**config.mk**
```make
export PLATFORM = asap7
export DESIGN_NAME = ex_mem_pipe
export DESIGN_NICKNAME = d
export VERILOG_FILES = /design/src/rtl/ex_mem_pipe.sv
export SDC_FILE = /design/constraint.sdc
export NUM_CORES = 1
export LEC_CHECK = 0
export ABC_AREA = 1
export BUFFER_PORTS_ARGS = -buffer_cell BUFx2_ASAP7_75t_R
export CORE_ASPECT_RATIO = 0.75
export CORE_MARGIN = 1.5
export CORE_UTILIZATION = 45
export CORNER = WC
export CTS_CLUSTER_DIAMETER = 30
export CTS_CLUSTER_SIZE = 14
export DETAILED_ROUTE_END_ITERATION = 12
export MAX_ROUTING_LAYER = M5
export PLACE_DENSITY = 0.72
export SLEW_MARGIN = 40
export SYNTH_ARGS = -nofsm -noshare
export SYNTH_HDL_FRONTEND = slang
export SYNTH_SLANG_ARGS = --single-unit
```
**constraint.sdc**
```tcl
# times in ps, capacitances in fF
create_clock -name clk -period 810 [get_ports clk]
set_input_delay 121.5 -clock clk [delete_from_list [all_inputs] [get_ports clk]]
set_output_delay 121.5 -clock clk [all_outputs]
set_load 1 [all_outputs]
```
**src/rtl/ex_mem_pipe.sv**
```systemverilog
// ex_mem_pipe: EX/MEM pipeline register with a two-entry skid buffer.
// Optional stall-cycle counter port stall_cnt enabled by EX_MEM_STALL_CNT_EN.
module ex_mem_pipe #(
    parameter int WB_W   = 2,
    parameter int M_W    = 2,
    parameter int DATA_W = 32,
    parameter int REG_W  = 5
) (
    input  logic              clk,
    input  logic              rst_n,
    input  logic              flush,
    input  logic              in_valid,
    output logic              in_ready,
    input  logic [WB_W-1:0]   WB_in,
    input  logic [M_W-1:0]    M_in,
    input  logic [DATA_W-1:0] pc_in,
    input  logic [DATA_W-1:0] aluResult_in,
    input  logic [DATA_W-1:0] rt_in,
    input  logic              zero_in,
    input  logic [REG_W-1:0]  writebackDestination_in,
    output logic              out_valid,
    input  logic              out_ready,
    output logic [WB_W-1:0]   WB_out,
    output logic [M_W-1:0]    M_out,
    output logic [DATA_W-1:0] pc_out,
    output logic [DATA_W-1:0] aluResult_out,
    output logic [DATA_W-1:0] rt_out,
    output logic              zero_out,
    output logic [REG_W-1:0]  writebackDestination_out
`ifdef EX_MEM_STALL_CNT_EN
    ,
    output logic [15:0]       stall_cnt
`endif
);
    localparam int EW = WB_W + M_W + 3 * DATA_W + 1 + REG_W;

    logic [EW-1:0] in_e, o_q, o_d, s_q, s_d;
    logic          ov_q, ov_d, sv_q, sv_d;
    logic          in_xfer, out_xfer;

    assign in_e = {WB_in, M_in, pc_in, aluResult_in, rt_in, zero_in, writebackDestination_in};
    assign {WB_out, M_out, pc_out, aluResult_out, rt_out, zero_out, writebackDestination_out} = o_q;
    assign in_ready  = !sv_q;
    assign out_valid = ov_q;
    assign in_xfer   = in_valid && !sv_q;
    assign out_xfer  = ov_q && out_ready;

    // Output register is cleared whenever it empties so WB/M read as zero.
    always_comb begin
        o_d  = o_q;
        s_d  = s_q;
        ov_d = ov_q;
        sv_d = sv_q;
        if (flush) begin
            o_d  = '0;
            ov_d = 1'b0;
            sv_d = 1'b0;
        end else if (sv_q && out_xfer) begin
            o_d  = s_q;
            sv_d = 1'b0;
        end else if (in_xfer && (!ov_q || out_xfer)) begin
            o_d  = in_e;
            ov_d = 1'b1;
        end else if (in_xfer) begin
            s_d  = in_e;
            sv_d = 1'b1;
        end else if (out_xfer) begin
            o_d  = '0;
            ov_d = 1'b0;
        end
    end

    always_ff @(posedge clk) begin
        if (!rst_n) begin
            o_q  <= '0;
            s_q  <= '0;
            ov_q <= 1'b0;
            sv_q <= 1'b0;
        end else begin
            o_q  <= o_d;
            s_q  <= s_d;
            ov_q <= ov_d;
            sv_q <= sv_d;
        end
    end

`ifdef EX_MEM_STALL_CNT_EN
    logic [15:0] stall_q;

    always_ff @(posedge clk) begin
        if (!rst_n)
            stall_q <= 16'd0;
        else if (ov_q && !out_ready && stall_q != 16'hFFFF)
            stall_q <= stall_q + 16'd1;
    end

    assign stall_cnt = stall_q;
`endif
endmodule
```
==> results of run 1 <==
-- path summary, 6_finish.rpt --
kind | end | startpoint | cells past startpoint | slack [ps]
max | o_q[58] | sv_q | 7 | 243
min | s_q[104] | WB_in[0] | 3 | 37
max reg2reg | o_q[58] | sv_q | 7 | 243
min reg2reg | o_q[84] | o_q[84] | 3 | 97
-- through the flow --
step	power, mW	util, %
2_1_floorplan	0.3415	-
3_3_place_gp	0.3627	48.47
3_5_place_dp	0.3692	50.17
4_1_cts	0.5814	51.79
5_1_grt	0.5965	52.46
6_report	0.5790	52.46
-- layout by cell type (no fill, tap or decap), types with 2 or more instances in the layout --
cell	instances
BUFx2	225
INVx1	215
BUFx4	2
BUFx3	3
BUFx24	2
OA21x2	2
OAI21x1	212
BUFx12f	2
BUFx16f	36
NOR2x1	213
NOR3x1	212
DFFHQNx1	213
AOI21x1	107
BUFx5	5
AND2x2	107
BUFx8	5
BUFx6f	16
BUFx12	2
-- logic make-up after synthesis --
logic type | Yosys count
AO/OA/AOI/OAI | 322
buffers and inverters | 334
flip-flops | 214
AND/OR/NAND/NOR | 537
-- layout make-up --
class	count	area, um2
sequential	214	62.43
clock inverter	1	0.3208
tap	128	3.732
fill	1978	190.8
timing repair buffer	273	28.11
clock buffer	26	6.167
inverter	217	9.535
multi-input combinational	859	100.2
-- critical path, stage by stage, from the launching register on --
cell and delay (ps):
DFFHQNx3 166, NAND2x1 89, AOI21x1 64, BUFx5 82
BUFx12f 48, BUFx16f 42, OAI21x1 26, AOI21x1 18
-- per-layer routing --
layer | up-vias | share of wire [%] | track usage, % | routed length, um
M1 | 4781 | - | - | -
M2 | 6098 | 39 | 17.54 | 1410
M3 | 451 | 47 | 16.76 | 1701
M4 | 185 | 7.3 | 2.398 | 262
M5 | 0 | 5.9 | 2.253 | 210
M6 | 0 | 0 | - | 0
M7 | - | 0 | - | 0
-- sequential cells by signal, summed over array words and instances, names as in the netlist --
| register | count |
|---|---|
| o_q | 106 |
| s_q | 106 |
| out_valid | 1 |
| sv_q | 1 |
-- power by group --
group / leakage [nW] / switching [mW] / internal, mW
registers: 554 / 0.00278 / 0.258
clock network: 132 / 0.0925 / 0.123
logic: 1760 / 0.0584 / 0.0418
total: 2450 / 0.154 / 0.423
==> flow_metrics.env, run 1 <==
export IMPL_status="complete, no violations"
export IMPL_synth_fp_nets=1518
export IMPL_drv_cap=0
export IMPL_insertedDiodeCount=0
export IMPL_vias_per_cell=6.703
export IMPL_powerDensity_mw_per_mm2=2751
export IMPL_grt_usage_pct=10.45
export IMPL_holdBufCountCts=0
export IMPL_synthAdderAreaFrac_pct=0
export IMPL_postCtsResizedCells=0
export IMPL_nets=1695
export IMPL_numClockSinks=214
export IMPL_yosysMostFrequentCell="INVx1"
export IMPL_max_freq_ghz=1.763
export IMPL_die_area_um2=535.8
export IMPL_dpl_hpwl_um=2632
export IMPL_worst_slack_ps=242.9
export IMPL_final_cells=1718
export IMPL_numPlacedInstances=1681
export IMPL_leakagePower_nw=2449
export IMPL_dp_slack_ps=247.5
export IMPL_yosys_area_top_type_share_pct=34.26
export IMPL_synth_comb_area_leader="simple AND/OR/NAND/NOR gates"
export IMPL_wl_per_cell_um=2.086
export IMPL_synth_ff_type="DFFHQNx1"
export IMPL_drtPass1Iterations=4
export IMPL_slew_violations=0
export IMPL_crit_type="flop to flop"
export IMPL_seq_area_frac_synth_pct=34.26
export IMPL_stdcell_area_um2=210.5
export IMPL_ys_seq_elements=214
export IMPL_grt_pass1_wl_um=5639
export IMPL_initial_core_util_pct=45.40
export IMPL_cts_made_buffers=19
export IMPL_htreeDepth=1
export IMPL_crit_required_ps=916
export IMPL_cts_tree="done"
export IMPL_synth_common_cells="INVx1 (215), DFFHQNx1 (214), NOR2x1 (213), NOR3x1 (212), OAI21x1 (212)"
export IMPL_peakVddDrop_mv=1.281
export IMPL_drtIter0Drc=164
export IMPL_grt_pass1_vias=10899
export IMPL_finalCritPeriodShare_pct=70.01
export IMPL_place_area_um2=201.3
export IMPL_finalCriticalPeriod_ps=567.1
export IMPL_synthArstFlopShare_pct=0
export IMPL_drt_total_wl_um=3584
export IMPL_worstPathMaxFanout=23
export IMPL_place_congestion=0.5617
export IMPL_clk_pin_slew_ps=19
export IMPL_hold_viol=0
export IMPL_synthToLayoutAreaGrowth_pct=15.55
export IMPL_synth_top_area_cell="DFFHQNx1"
export IMPL_root_buffer="BUFx8"
export IMPL_slew_headroom_pct=43.32
export IMPL_vias=11515
export IMPL_cp_start_kind="flop"
export IMPL_synth_area_top_cells="DFFHQNx1 (34%), NOR3x1 (19%), OAI21x1 (14%)"
export IMPL_numPortBuffers=218
export IMPL_clock_skew_ps=10.67
export IMPL_yosys_cell_types_count=21
export IMPL_syn_inst=1407
export IMPL_io_pins=219
export IMPL_syn_avg_cell_area_um2=0.1295
export IMPL_yosys_warnings=1
export IMPL_arrival_ps=673
export IMPL_synth_simple_area_share_pct=34.42
export IMPL_dieHeight_um=20.42
export IMPL_post_route_drc_count=0
export IMPL_die_w_um=26.23
export IMPL_overflow=0
export IMPL_grt_max_degree=75
export IMPL_hold_class="input pin to flop"
export IMPL_hold_worst_slack_ps=36.65
export IMPL_setup_viol=0
export IMPL_post_cts_setup_buffers=0
export IMPL_tightestPinTransition_ps=181.4
export IMPL_row_count=64
export IMPL_clk_latency_ps=121
export IMPL_drive_above_1_share_pct=26.04
export IMPL_final_setup_tns_ps=0
export IMPL_clock_path_buffers=3
export IMPL_ant_nets=0
export IMPL_synth_compound_area_share_pct=20.59
export IMPL_fp_coreArea_um2=401.2
export IMPL_synth_xor_area_share_pct=0
export IMPL_syn_area_um2=182.2
export IMPL_end_kind="flop"
export IMPL_rsz0062_at_grt="false"
(Power assumes the default switching activity.)
==> run 2, diff against run 1 <==
==> constraint.sdc (replaced) <==
# times in ps, capacitances in fF
create_clock -name clk -period 542 [get_ports clk]
set_input_delay 81.3 -clock clk [delete_from_list [all_inputs] [get_ports clk]]
set_output_delay 81.3 -clock clk [all_outputs]
set_load 1 [all_outputs]
==> run 2 against run 1 <==
Global-route usage up 0.23 points. Fmax up 21%. Register-to-register slack worse by 170 ps. Critical path type unchanged. Critical path depth stayed put. Power up 51%.
==> flow_metrics.env, run 2 (synthesized netlist as in run 1, its figures left out) <==
export IMPL_insertedDiodeCount=0
export IMPL_swShare_pct=26.85
export IMPL_cts_tree="done"
export IMPL_clock_path_buffers=3
export IMPL_nets=1795
export IMPL_grt_max_degree=63
export IMPL_numPortBuffers=218
export IMPL_worst_slack_ps=73.27
export IMPL_slew_violations=0
export IMPL_p_int_mw=0.6351
export IMPL_cp_start_kind="flop"
export IMPL_hold_viol=0
export IMPL_reg2reg_from="sv_q"
export IMPL_numClockSinks=214
export IMPL_grt_pass1_vias=11326
export IMPL_grt_pass1_wl_um=5797
export IMPL_die_area_um2=535.8
export IMPL_crit_family="buffers and inverters"
export IMPL_dp_slack_ps=92.14
export IMPL_cts_made_buffers=19
export IMPL_wl_per_cell_um=2.020
export IMPL_drv_cap=0
export IMPL_fp_coreArea_um2=401.2
export IMPL_post_route_drc_count=0
export IMPL_wirelength_m2_um=1452
export IMPL_status="complete, no violations"
export IMPL_slew_headroom_pct=44.53
export IMPL_initial_core_util_pct=45.40
export IMPL_critPathBufInv=3
export IMPL_ant_nets=0
export IMPL_crit_path_top_delay_cell="DFFHQNx3"
export IMPL_setup_viol=0
export IMPL_io_pins=219
export IMPL_max_freq_ghz=2.133
export IMPL_final_setup_tns_ps=0
export IMPL_synthToLayoutAreaGrowth_pct=18.22
export IMPL_hold_class="input pin to flop"
export IMPL_clock_skew_ps=10.63
export IMPL_overflow=0
export IMPL_row_count=64
export IMPL_wl_m4_um=251
export IMPL_die_w_um=26.23
export IMPL_clk_latency_ps=123
export IMPL_combinationalPowerShare_pct=17.8
export IMPL_clk_pin_slew_ps=18
export IMPL_reg2reg_depth=7
export IMPL_drive_above_1_share_pct=30.46
export IMPL_end_kind="flop"
export IMPL_grt_usage_pct=10.68
export IMPL_wl_m3_um=1747
export IMPL_power_mw=0.8716
export IMPL_final_common_cell="BUFx2"
export IMPL_finalCriticalPeriod_ps=468.7
export IMPL_path_common_cell="BUFx16f"
export IMPL_dieHeight_um=20.42
export IMPL_drtIter0Drc=184
export IMPL_crit_type="flop to flop"
export IMPL_worstPathMaxFanout=24
export IMPL_rsz0062_at_grt="false"
export IMPL_tightestPinTransition_ps=177.5
export IMPL_htreeDepth=1
export IMPL_hold_path_endpoint="sv_q"
export IMPL_clockPowerShare_pct=37.3
export IMPL_drtPass1Iterations=4
export IMPL_crit_chain="NAND2x1 -> BUFx8 -> BUFx16f -> BUFx16f -> NOR3x1 -> NOR2x1 -> AOI21x1"
export IMPL_drt_total_wl_um=3675
export IMPL_holdPathStages=3
export IMPL_crit_required_ps=650
export IMPL_min_delay_start="in_valid"
export IMPL_finalCritPeriodShare_pct=86.48
export IMPL_p_seq_share_pct=44.8
export IMPL_leakagePower_nw=2471
export IMPL_powerDensity_mw_per_mm2=4047
export IMPL_vias=11859
export IMPL_r2r_end="o_q[68]"
export IMPL_rrSetupSlack_ps=73
export IMPL_dpl_hpwl_um=2548
export IMPL_arrival_ps=576
export IMPL_final_core_util_pct=53.67
export IMPL_switchingPower_mw=0.2340
export IMPL_cpPeakStageDelay_ps=126
export IMPL_place_congestion=0.5526
export IMPL_peakVddDrop_mv=1.848
export IMPL_final_cell_mix="BUFx2 (331), INVx1 (215), NOR2x1 (213), DFFHQNx1 (213)"
export IMPL_top_regs="o_q (106), s_q (106)"
export IMPL_vias_per_cell=6.520
export IMPL_root_buffer="BUFx8"
[run 2: cell types whose count changed in the layout (fill, tap and decap cells not counted), moves of 3 or more]
cell,delta
BUFx3,+4
BUFx6f,+3
BUFx2,+106
BUFx16f,-7
[run 2: repair_timing]
item	CTS	global route
resized for setup	0	0
setup buffers	0	0
hold buffers	105	1
endpoints found under the hold margin	105	1
[run 2: cell type report]
type / count / area [um2]
timing repair buffer: 373 / 32.83
fill: 1929 / 185.9
tap: 128 / 3.732
clock inverter: 2 / 0.4666
sequential: 214 / 62.43
multi-input combinational: 859 / 100.2
inverter: 217 / 9.535
clock buffer: 26 / 6.167
[run 2: worst max-delay path by stage]
stage               from  slack (ps)  endpoint  depth (start not counted)
detailed placement  sv_q          92   s_q[60]                          6
floorplan           sv_q         160   o_q[57]                          8
finish              sv_q          73   o_q[68]                          7
CTS                 sv_q          45  in_ready                          2
global route        sv_q          60   s_q[68]                          6
global placement    sv_q         101   o_q[43]                          5
[run 2: metrics by stage]
| step | hold slack [ps] | instances | area, um2 |
|---|---|---|---|
| 6_report | 15.79 | 1819 | 215.4 |
| 5_1_grt | 10.85 | 1819 | 215.4 |
| 4_1_cts | 0.1080 | 1806 | 211.7 |
| 3_5_place_dp | 100.1 | 1673 | 197.4 |
| 3_3_place_gp | 99.32 | 1669 | 196.0 |
| 2_1_floorplan | 90.66 | 1407 | 182.2 |
[run 2: worst reg2reg max path: cells and delay by family, from the launching register on]
family                 cells  stage delay, ps
buffers and inverters      3             175
DFF                        1             126
AOI/OAI and AO/OA          1              18
and+or+nand+nor            3             135
[run 2: power by group through the flow]
stage	sequential, mW	combinational, mW	clock [mW]
2_1_floorplan	0.401	0.109	0
3_3_place_gp	0.401	0.141	0
3_5_place_dp	0.401	0.143	0
4_1_cts	0.391	0.154	0.332
5_1_grt	0.390	0.164	0.344
6_report	0.391	0.155	0.326
[run 2: routing by layer]
| metal | track usage (%) | part of all wire, % | vias up |
|---|---|---|---|
| M5 | 2.511 | 6.1 | 0 |
| M7 | - | 0 | - |
| M3 | 17.32 | 48 | 468 |
| M4 | 2.022 | 6.8 | 174 |
| M6 | - | 0 | 0 |
| M2 | 17.93 | 40 | 6235 |
| M1 | - | - | 4982 |
==> run 3, diff against run 2 <==
--- a/config.mk
+++ b/config.mk
@@ -9,13 +9,13 @@
 export BUFFER_PORTS_ARGS = -buffer_cell BUFx2_ASAP7_75t_R
 export CORE_ASPECT_RATIO = 0.75
 export CORE_MARGIN = 1.5
-export CORE_UTILIZATION = 45
+export CORE_UTILIZATION = 58
 export CORNER = WC
 export CTS_CLUSTER_DIAMETER = 30
 export CTS_CLUSTER_SIZE = 14
 export DETAILED_ROUTE_END_ITERATION = 12
 export MAX_ROUTING_LAYER = M5
-export PLACE_DENSITY = 0.72
+export PLACE_DENSITY = 0.87
 export SLEW_MARGIN = 40
 export SYNTH_ARGS = -nofsm -noshare
 export SYNTH_HDL_FRONTEND = slang
==> constraint.sdc (replaced) <==
# times in ps, capacitances in fF
create_clock -name clk -period 460 [get_ports clk]
set_input_delay 69 -clock clk [delete_from_list [all_inputs] [get_ports clk]]
set_output_delay 69 -clock clk [all_outputs]
set_load 1 [all_outputs]
==> run 3 against run 2 <==
Clock skew is 2.2 ps lower. Largest power group unchanged. Critical path depth is 5 lower. Die area is 20% lower. Largest cell class unchanged. Non-clock buffer count is 124 higher.
==> flow_metrics.env, run 3 (synthesized netlist as in run 1, its figures left out) <==
export IMPL_wirelength_m2_um=1408
export IMPL_insertedDiodeCount=0
export IMPL_fp_coreArea_um2=308.6
export IMPL_cp_start_kind="flop"
export IMPL_end_kind="output pin"
export IMPL_ant_nets=0
export IMPL_max_freq_ghz=2.225
export IMPL_power_mw=0.9078
export IMPL_numClockSinks=214
export IMPL_drtPass1Iterations=2
export IMPL_vias=13044
export IMPL_row_count=56
export IMPL_multi_input_area_um2=100.2
export IMPL_fill_cells=1387
export IMPL_place_congestion=0.6055
export IMPL_final_core_util_pct=70.78
export IMPL_rsz0062_at_grt="false"
export IMPL_io_pins=219
export IMPL_final_common_cell="BUFx2"
export IMPL_status="complete, no violations"
export IMPL_grt_max_degree=59
export IMPL_dpl_hpwl_um=2569
export IMPL_slew_violations=0
export IMPL_tightestPinTransition_ps=197.7
export IMPL_grt_pass1_vias=12331
export IMPL_nets=1919
export IMPL_place_area_um2=196.6
export IMPL_cts_made_buffers=19
export IMPL_drive_above_1_share_pct=35.17
export IMPL_wl_m4_um=374
export IMPL_initial_core_util_pct=59.02
export IMPL_synthToLayoutAreaGrowth_pct=19.92
export IMPL_drtIter0Drc=215
export IMPL_final_setup_tns_ps=0
export IMPL_clk_pin_slew_ps=28
export IMPL_setup_viol=0
export IMPL_htreeDepth=1
export IMPL_leakagePower_nw=2439
export IMPL_clock_path_buffers=3
export IMPL_drv_cap=0
export IMPL_die_area_um2=430.5
export IMPL_wl_per_cell_um=2.020
export IMPL_post_route_drc_count=0
export IMPL_numPortBuffers=218
export IMPL_crit_required_ps=391
export IMPL_hold_worst_slack_ps=10.98
export IMPL_hold_viol=0
export IMPL_slew_headroom_pct=38.22
export IMPL_arrival_ps=380
export IMPL_wl_m3_um=1937
export IMPL_crit_type="flop to output pin"
export IMPL_top_regs="o_q (106), s_q (106)"
export IMPL_worstPathMaxFanout=41
export IMPL_seqCellArea_um2=62.43
export IMPL_hold_class="input pin to flop"
export IMPL_root_buffer="BUFx4"
export IMPL_clk_latency_ps=131
export IMPL_vias_per_cell=6.773
export IMPL_grt_pass1_wl_um=6207
export IMPL_grt_usage_pct=13.99
export IMPL_peakVddDrop_mv=1.876
export IMPL_drt_total_wl_um=3891
export IMPL_finalCritPeriodShare_pct=97.69
export IMPL_clock_skew_ps=8.430
export IMPL_finalCriticalPeriod_ps=449.4
export IMPL_cts_tree="done"
export IMPL_final_cell_mix="BUFx2 (459), INVx1 (215), NOR2x1 (213), DFFHQNx1 (213)"
export IMPL_die_w_um=23.46
export IMPL_stdcell_area_um2=218.5
export IMPL_dieHeight_um=18.35
export IMPL_overflow=0
export IMPL_powerDensity_mw_per_mm2=4156
[run 3: cell count changes in the layout (fill, tap and decap cells not counted), sizes merged]
cell | previous run | this run
INV | 218 | 217
BUF | 399 | 523
[run 3: metrics by stage]
| stage | setup WS [ps] | instances |
|---|---|---|
| floorplan | 77.85 | 1407 |
| global placement | 44.11 | 1667 |
| detailed placement | 36.59 | 1667 |
| CTS | 1.377 | 1916 |
| global route | 1.681 | 1926 |
| finish | 10.62 | 1926 |
[run 3: final timing paths]
kind	start	endpoint	slack (ps)	cells past startpoint
hold / removal	rst_n	s_q[74]	11	4
hold reg to reg	o_q[12]	o_q[12]	99	3
setup reg to reg	sv_q	s_q[53]	23	8
setup / recovery	sv_q	in_ready	11	2
[run 3: report_power, final]
| part | switching (mW) | internal [mW] | total (mW) | leakage [nW] |
|---|---|---|---|---|
| Combinational | 0.110 | 0.0828 | 0.195 | 1820 |
| Clock | 0.141 | 0.114 | 0.256 | 67.2 |
| Sequential | 0.00492 | 0.451 | 0.457 | 554 |
| Total | 0.257 | 0.649 | 0.908 | 2440 |
[run 3: layout make-up]
class	instances	share of cell area (%)
clock inverter	1	0.1468
clock buffer	26	1.655
timing repair buffer	497	17.89
inverter	217	4.365
sequential	214	28.58
tap	112	1.495
multi-input combinational	859	45.87
[run 3: routing by layer]
| layer | part of all wire (%) | vias up | global-route usage, % |
|---|---|---|---|
| M1 | - | 5229 | - |
| M2 | 36 | 6922 | 23.87 |
| M3 | 50 | 723 | 22.89 |
| M4 | 9.6 | 170 | 2.566 |
| M5 | 4.4 | 0 | 2.689 |
| M6 | 0 | 0 | - |
| M7 | 0 | - | - |
[run 3: worst max-delay path, cell delays in order (launching register included)]
cell and delay, ps:
DFFHQNx3 124, BUFx12f 53, BUFx2 52
[run 3: timing repair]
item,4_1_cts,5_1_grt
hold buffers,222,1
pin swaps,0,1
setup buffers,0,5
hold endpoints to repair,107,1
gates resized for setup,3,2
setup endpoints to repair,1,11
